`src/rtl/acc_pkg.sv`:
```
// acc_pkg: shared types and constants for the accelerator datapath.
//   data_t      - 32-bit FPU result word written to the CPU regfile
//   status_t    - 5-bit IEEE exception flags {NV, DZ, OF, UF, NX}
//   reg_addr_t  - 5-bit architectural register address
//   tag_t       - operation tag travelling with the FPU request/result
//   fpu_resp_t  - FPU output bundle (result, status, tag)
//   wb_entry_t  - one writeback-buffer slot (destination, data)
package acc_pkg;

    localparam int DATA_W     = 32;
    localparam int FLAGS_W    = 5;
    localparam int REG_ADDR_W = 5;
    localparam int WB_DEPTH   = 4;
    localparam int HZ_PORTS   = 3;

    typedef logic [DATA_W-1:0]     data_t;
    typedef logic [FLAGS_W-1:0]    status_t;
    typedef logic [REG_ADDR_W-1:0] reg_addr_t;

    typedef struct packed {
        reg_addr_t rd;
    } tag_t;

    typedef struct packed {
        data_t   result;
        status_t status;
        tag_t    tag;
    } fpu_resp_t;

    typedef struct packed {
        reg_addr_t rd;
        data_t     data;
    } wb_entry_t;

endpackage

```
`src/rtl/acc_wb_buffer.sv`:
```
// acc_wb_buffer: FIFO between the FPU output port and the CPU regfile write
// port. Results are queued in acceptance order and drained whenever the CPU
// grants the write port. Also reports pending destinations for RAW hazard
// checks and accumulates sticky IEEE exception flags.
//
// Ports:
//   clk_i, rst_i        clock, synchronous active-high reset
//   fpu_out_valid_i/    FPU result handshake; ready is low while full or
//   fpu_out_ready_o     in reset
//   fpu_resp_i          result, status and tag (tag.rd = destination)
//   flush_i             discard all buffered entries
//   waddr_o/wdata_o/    regfile write request from the head entry (zero
//   wren_o              when empty)
//   wr_grant_i          CPU write port free this cycle; pop = wren && grant
//   hz_addr_i/hz_o      source registers to check / pending-hit flags
//   fflags_o/           sticky OR of accepted status values / clear
//   fflags_clr_i
//   count_o/empty_o     occupancy
module acc_wb_buffer
    import acc_pkg::*;
#(
    parameter int DEPTH = WB_DEPTH
) (
    input  logic                       clk_i,
    input  logic                       rst_i,
    input  logic                       fpu_out_valid_i,
    output logic                       fpu_out_ready_o,
    input  fpu_resp_t                  fpu_resp_i,
    input  logic                       flush_i,
    output reg_addr_t                  waddr_o,
    output data_t                      wdata_o,
    output logic                       wren_o,
    input  logic                       wr_grant_i,
    input  reg_addr_t                  hz_addr_i [HZ_PORTS],
    output logic [HZ_PORTS-1:0]        hz_o,
    output status_t                    fflags_o,
    input  logic                       fflags_clr_i,
    output logic [$clog2(DEPTH+1)-1:0] count_o,
    output logic                       empty_o
);

    localparam int PW = $clog2(DEPTH);
    localparam int CW = $clog2(DEPTH+1);

    wb_entry_t         mem [DEPTH];
    logic [DEPTH-1:0]  valid_reg;
    logic [DEPTH-1:0]  valid_next;
    logic [PW-1:0]     rd_ptr_reg;
    logic [PW-1:0]     wr_ptr_reg;
    logic [CW-1:0]     count_reg;
    logic [CW-1:0]     count_next;
    status_t           fflags_reg;
    status_t           fflags_next;

    logic      full;
    logic      empty;
    logic      push;
    logic      store;
    logic      pop;
    wb_entry_t head;

    assign full  = (count_reg == CW'(DEPTH));
    assign empty = (count_reg == '0);

    // Ready deliberately ignores the grant: a full buffer never accepts,
    // even while it is popping, so ready stays free of the CPU timing path.
    assign fpu_out_ready_o = !full && !rst_i;
    assign push            = fpu_out_valid_i && fpu_out_ready_o;

    // x0 results complete the handshake (and update flags) but are never
    // written; a push racing a flush is dropped as well.
    assign store = push && (fpu_resp_i.tag.rd != '0) && !flush_i;

    assign wren_o = !empty;
    assign pop    = wren_o && wr_grant_i;

    assign head    = mem[rd_ptr_reg];
    assign waddr_o = empty ? '0 : head.rd;
    assign wdata_o = empty ? '0 : head.data;

    assign count_o  = count_reg;
    assign empty_o  = empty;
    assign fflags_o = fflags_reg;

    // Push and pop can only hit the same slot when the buffer is empty
    // (no pop) or full (no push), so the order of the two updates is moot.
    always_comb begin
        valid_next = valid_reg;
        if (pop) begin
            valid_next[rd_ptr_reg] = 1'b0;
        end
        if (store) begin
            valid_next[wr_ptr_reg] = 1'b1;
        end
    end

    assign count_next = count_reg + CW'(store) - CW'(pop);

    // Clear-then-merge when clear and push coincide.
    always_comb begin
        fflags_next = fflags_reg;
        if (fflags_clr_i) begin
            fflags_next = '0;
        end
        if (push) begin
            fflags_next = fflags_next | fpu_resp_i.status;
        end
    end

    // Storage carries no reset; the valid vector and count guard every read.
    always_ff @(posedge clk_i) begin
        if (store) begin
            mem[wr_ptr_reg] <= '{rd: fpu_resp_i.tag.rd, data: fpu_resp_i.result};
        end
    end

    always_ff @(posedge clk_i) begin
        if (rst_i) begin
            rd_ptr_reg <= '0;
            wr_ptr_reg <= '0;
            count_reg  <= '0;
            valid_reg  <= '0;
            fflags_reg <= '0;
        end else begin
            fflags_reg <= fflags_next;
            if (flush_i) begin
                rd_ptr_reg <= '0;
                wr_ptr_reg <= '0;
                count_reg  <= '0;
                valid_reg  <= '0;
            end else begin
                if (store) begin
                    wr_ptr_reg <= wr_ptr_reg + PW'(1);
                end
                if (pop) begin
                    rd_ptr_reg <= rd_ptr_reg + PW'(1);
                end
                count_reg <= count_next;
                valid_reg <= valid_next;
            end
        end
    end

    // Hazard compare: every check port against every valid slot. x0 never
    // reports a hazard since it is never stored and is hardwired to zero.
    logic [HZ_PORTS-1:0][DEPTH-1:0] hit;

    genvar gi, gj;
    generate
        for (gi = 0; gi < HZ_PORTS; gi++) begin : g_hz_port
            for (gj = 0; gj < DEPTH; gj++) begin : g_hz_slot
                assign hit[gi][gj] = valid_reg[gj] && (mem[gj].rd == hz_addr_i[gi]);
            end
            assign hz_o[gi] = (hz_addr_i[gi] != '0) && (|hit[gi]);
        end
    endgenerate

endmodule
```
`config.mk`:
```
export PLATFORM = ihp-sg13g2
export DESIGN_NAME = acc_wb_buffer
export DESIGN_NICKNAME = d
export VERILOG_FILES = /design/src/rtl/acc_pkg.sv /design/src/rtl/acc_wb_buffer.sv
export SDC_FILE = /design/constraint.sdc
export NUM_CORES = 1
export LEC_CHECK = 0
export ABC_CLOCK_PERIOD_IN_PS = 1770
export BUFFER_PORTS_ARGS = -buffer_cell sg13g2_buf_2
export CAP_MARGIN = 20
export CORE_ASPECT_RATIO = 1.1
export CORE_MARGIN = 25
export CORE_UTILIZATION = 50
export CTS_BUF_LIST = sg13g2_buf_4 sg13g2_buf_8
export CTS_CLUSTER_SIZE = 6
export DETAILED_ROUTE_END_ITERATION = 7
export PLACE_DENSITY_LB_ADDON = 0.25
export SYNTH_ARGS = -nofsm -noshare
export SYNTH_HDL_FRONTEND = slang
export SYNTH_SLANG_ARGS = --single-unit
```
`constraint.sdc`:
```
create_clock -name clk_i -period 1.77 [get_ports clk_i]
set_clock_uncertainty 0.2 [all_clocks]
set_input_delay 0.0885 -clock clk_i [delete_from_list [all_inputs] [get_ports clk_i]]
set_output_delay 0.0885 -clock clk_i [all_outputs]
set_load 0.05 [all_outputs]
```
=== Word-level counts from Yosys, hierarchy flattened ===
Memory sizes are Yosys's and may differ from the RTL's. A register that Yosys moved wholly into a read port is not among the register bits.
Cells that the tools add are included.

* Output and inout bits: 51
* Memories kept: 1
* ROM bits: 0
* Word-level logic and storage cells: 80
* Memory bits (writable): 148
* Latch bits: 0
* Flip-flop bits (word level): 16

* Shift operators: 0
* Bitwise logic cells: 4
* $lt $le $gt $ge: 4
* $add $sub $neg: 4
* Reductions and logical operators: 35
* Divide/modulo/power cells: 0
* Multiplexer cells: 14
* $mul: 0
* Equality and inequality tests: 13

{| class="wikitable"
|+ Memory list
! memory !! words !! bits a word !! read ports !! clocked after Yosys merged registers in !! wr ports !! RTL line !! source
|-
| mem || 4 || 37 || 5 || 1 || 1 || acc_wb_buffer.sv:45 || <nowiki>wb_entry_t mem [DEPTH];</nowiki>
|}

{| class="wikitable"
|+ Operators with widths
! kind !! number
|-
| 5-bit equality test || 12
|-
| 32-bit two-way mux || 1
|-
| 1-bit logical AND || 22
|-
| 5-bit nonzero test || 4
|-
| 5-bit two-way mux || 3
|-
| 4-bit OR reduction || 3
|-
| 4-bit two-way mux || 2
|-
| 2-bit by 3-bit < comparator with 1-bit output, second input constant || 2
|-
| 5-bit bitwise OR || 1
|-
| 2-bit by 1-bit adder with 2-bit output, second input constant || 2
|-
| 4-bit AND || 1
|-
| 1-bit demux with 2-bit select || 2
|-
| 2-bit by 1-bit >= comparator with 1-bit output, second input constant || 2
|-
| 1-bit logical NOT || 4
|-
| 1-bit two-way mux || 4
|-
| 2-bit two-way mux || 2
|-
| 4-bit NOT || 1
|-
| 4-bit bitwise OR || 1
|-
| 3-bit by 1-bit adder with 3-bit output || 1
|-
| 3-bit equality test, second input constant || 1
|-
| 3-bit logical NOT || 1
|-
| 3-bit by 1-bit subtractor with 3-bit output || 1
|-
| 2-bit OR reduction || 1
|}

=== Depth between registers and ports, before layout ===
* Word-level depth: 9
* Gate-level depth with buffers: 9

=== Least setup slack after synthesis ===
Ideal clock, no wire load.

* Kind: reg2out
* Start: reg count_reg[0] (netlist: count_o[0])
* End: out wdata_o[22]
* Setup slack: -115 ps
* Arrival: 1,596 ps
* Buffers on the path: 1
* Stages on the path, launching flop included: 5
* Cells stage by stage: dfrbpq_1 -> nor3_1 -> inv_1 -> buf_1 -> and2_1

* Longest elaborated chain between the ends: 2

{| class="wikitable"
|+ Ends and longest elaborated chain
! element !! RTL line !! source
|-
| start, declared || acc_wb_buffer.sv:50 || <nowiki>logic [CW-1:0] count_reg;</nowiki>
|-
| start signal, assigned || acc_wb_buffer.sv:138 || <nowiki>count_reg <= count_next;</nowiki>
|-
| 3-bit logical NOT || acc_wb_buffer.sv:63 || <nowiki>assign empty = (count_reg == '0);</nowiki>
|-
| named net empty_o || acc_wb_buffer.sv:39 || <nowiki>output logic empty_o</nowiki>
|-
| 32-bit two-way mux || acc_wb_buffer.sv:79 || <nowiki>assign wdata_o = empty ? '0 : head.data;</nowiki>
|-
| end, declared || acc_wb_buffer.sv:31 || <nowiki>output data_t wdata_o,</nowiki>
|}

The timed path passes the listed nets, and every way through them passes these cells.

=== Final worst setup path ===
* Start: in rst_i
* End: reg fflags_reg[4] (netlist: fflags_o[4])

* Longest elaborated chain between the ends: 4

{| class="wikitable"
|+ Ends and longest elaborated chain
! element !! RTL line !! source
|-
| start, declared || acc_wb_buffer.sv:25 || <nowiki>input logic rst_i,</nowiki>
|-
| 1-bit logical NOT || acc_wb_buffer.sv:67 || <nowiki>assign fpu_out_ready_o = !full && !rst_i;</nowiki>
|-
| 1-bit logical AND || acc_wb_buffer.sv:67 ||
|-
| 1-bit logical AND || acc_wb_buffer.sv:68 || <nowiki>assign push = fpu_out_valid_i && fpu_out_ready_o;</nowiki>
|-
| 5-bit two-way mux || acc_wb_buffer.sv:105 || <nowiki>if (push) begin</nowiki>
|-
| end signal, assigned || acc_wb_buffer.sv:125 || <nowiki>fflags_reg <= fflags_next;</nowiki>
|-
| end, declared || acc_wb_buffer.sv:52 || <nowiki>status_t fflags_reg;</nowiki>
|}

Several ways; a longest one is shown, not always the timed one.
A chain may end at the register's enable or synchronous reset.

==> impl_metrics.ini <==
[clock_network]
insertion_delay_ns = 0.31
cts_made_buffers = 49
clock-root-buffer = buf_8
cts.sinks = 166
max-clock-path-buffers = 3
cts_tree = built
path_clk_slew_ns = 0.02
htree_levels = 5

[logic_synthesis]
ys_dominant_reg_cell = dfrbpq_1
syn-mean-instance-area_um2 = 24.4
synth_warnings = 1
ys_ff_latch = 166
ys_seq_area_frac = 0.530
netlist_area_mm2 = 0.0153
synth_cells = 628
synth.distinct_cells = 36

[global_route]
grt_antenna_before_repair = 0
grt_usage = 0.0770
gr-total-overflow = 0
grt_max_degree = 17
grt_pass1_vias = 6254
grt_pass1_wl_um = 45100

[floorplanning]
die_h_um = 234
fp-row-count = 48
die_w_um = 217
design.die.area_mm2 = 0.0507
ioPinCount = 114
initial_core_util = 0.509
core_mm2 = 0.0301
taps = 0

[sta]
final-setup-viol-count = 0
finalCritPeriodShare = 0.954
max_freq_mhz = 592
drv_fanout = 1
slew_violations = 0
rsz0062_at_grt = no
fin_setup_tns_ns = 0
tightestPinTransition_ns = 0.263
relSlewSlack = 0.895
final-hold-violation-count = 0
min_period_ns = 1.69
fin_ws_ns = 0.0820

[worst_setup_path]
r2r-start = count_o[1]
ff2ff_setup_slack_ns = 0.11
crit_fanout = 8
r2r-end = fflags_o[4]
r2r_cells = 7
crit_type = in2reg
arrival_ns = 1.67
cp-end-kind = register
cp-start-kind = input port
critPathRequiredTime_ns = 1.75

[cells_and_area]
drive_above_1_share = 0.210
antenna_cells = 0
area_delta_synth_final_pct = 26.4
largest_reg_flops = 148
fin_area_mm2 = 0.0194
seq_area_mm2 = 0.00813
nets = 1051
multi_input_area_mm2 = 0.00634
fillers = 1412

[detailed_routing]
dr.pass1.iters = 4
via_per_inst = 5.63
drt_iter0_markers = 208
wl_per_cell_um = 29.3
drc_errors = 0
wl_um = 29100
ant_nets = 0
vias = 5589

[placed_design]
pre_cts_ws_ns = 0.102
placed_cell_area_mm2 = 0.0172
port_buffers = 113
routabilityCongestion = 0.518
hpwl_um = 21700

[job]
maxCapViolations = 0

[hold_path]
hold_path_depth = 1
min_path_type = reg2reg
holdCritStartpoint = mem[2][17]
hold_end = mem[2][17]

[outcome]
status = finished, violations left
violations = max-fanout violations

[power]
vdd_drop_max_mv = 4.37
p_leak_nw = 813
p_switching_mw = 1.57
p_seq_frac = 0.585
power_frac_comb = 0.086
internal_power_mw = 7.98
power.share.clock = 0.329
netSwitchingFraction = 0.165
powerDensity_mw_per_mm2 = 493
## critical path, cell delays in order
cell,delay (ns)
dlygate4sd3_1,0.36
buf_2,0.12
a21oi_2,0.07
and2_2,0.14
a22oi_1,0.06
dlygate4sd3_1,0.40
nor2_1,0.06
dlygate4sd3_1,0.38
## layer usage
layer | up-vias | global-route usage | wire, µm | share of wire
Metal2 | 2578 | 0.203 | 16600 | 0.57
Metal4 | 0 | 0 | 271 | 0.0093
Metal5 | - | 0 | 0 | 0
Metal3 | 70 | 0.115 | 12200 | 0.42
Metal1 | 2941 | - | - | -
## worst max path at each step
stage | startpoint | cells past startpoint | to
finish | rst_i | 8 | fflags_o[4]
CTS | register | 4 | wdata_o[30]
detailed placement | fpu_resp_i[3] | 8 | mem[1][9]
global route | count_o[2] | 7 | wdata_o[26]
floorplan | count_o[0] | 8 | mem[3][10]
global placement | fpu_resp_i[3] | 8 | mem[1][6]
## cells in the mapped netlist (all sizes together), types with 6 or more instances
library cell,n,share of area
dfrbpq,166,0.53
mux2,150,0.18
buf,73,0.054
xor2,48,0.045
and2,42,0.025
mux4,37,0.092
nand3,18,0.011
nor4,16,0.012
xnor2,16,0.015
nor2,11,0.0054
a21oi,9,0.0057
inv,7,0.0025
o21ai,6,0.0036
## logic make-up after synthesis
logic type	after synthesis	synth area share
compound gates	22	0.0145
xor+xnor	64	0.0606
buf+inv	80	0.0565
flops	166	0.530
mux	187	0.270
other cells	1	0.000473
simple gates	108	0.0675
## layout by cell type (no fill, tap or decap), drive strengths merged, types with 9 or more instances in the layout
cell | Yosys | layout
nor2 | 11 | 11
and2 | 42 | 42
inv | 7 | 13
nor4 | 16 | 16
a21oi | 9 | 9
dfrbpq | 166 | 166
xnor2 | 16 | 16
mux2 | 150 | 150
tiehi | 1 | 166
nand3 | 18 | 18
dlygate4sd3 | 0 | 52
mux4 | 37 | 37
xor2 | 48 | 48
buf | 73 | 213
## what timing repair did
| action | in CTS | in global routing |
|---|---|---|
| setup buffers | 0 | 3 |
| gates cloned | 0 | 0 |
| pin swaps | 0 | 4 |
| hold endpoints to repair | 162 | 0 |
| hold buffers | 53 | 0 |
| setup endpoints to repair | 25 | 48 |
| resized for setup | 9 | 9 |
## cell type report
type,instances,area share
Clock buffer,49,0.0597
Clock inverter,6,0.00169
Inverter,7,0.00206
Multi-Input combinational cell,381,0.327
Sequential cell,166,0.420
Tie cell,166,0.0622
Timing Repair Buffer,217,0.127
## power groups by stage
stage               combinational (mW)  sequential (mW)  clock, mW
floorplan                        0.603             5.56          0
global placement                 0.711             5.62          0
detailed placement               0.728             5.63          0
CTS                              0.811             5.59       3.18
global route                     0.886             5.61       3.35
finish                           0.818             5.59       3.14
## through the flow
| step | hold WS [ns] | std cells | util | total power, mW |
|---|---|---|---|---|
| finish | 0.115 | 992 | 0.643 | 9.55 |
| global route | 0.121 | 992 | 0.643 | 9.85 |
| global placement | 0.0768 | 881 | 0.572 | 6.33 |
| detailed placement | 0.0875 | 881 | 0.572 | 6.36 |
| CTS | 0.118 | 989 | 0.641 | 9.58 |
| floorplan | 0.00431 | 793 | - | 6.16 |
(Power assumes the default switching activity.)
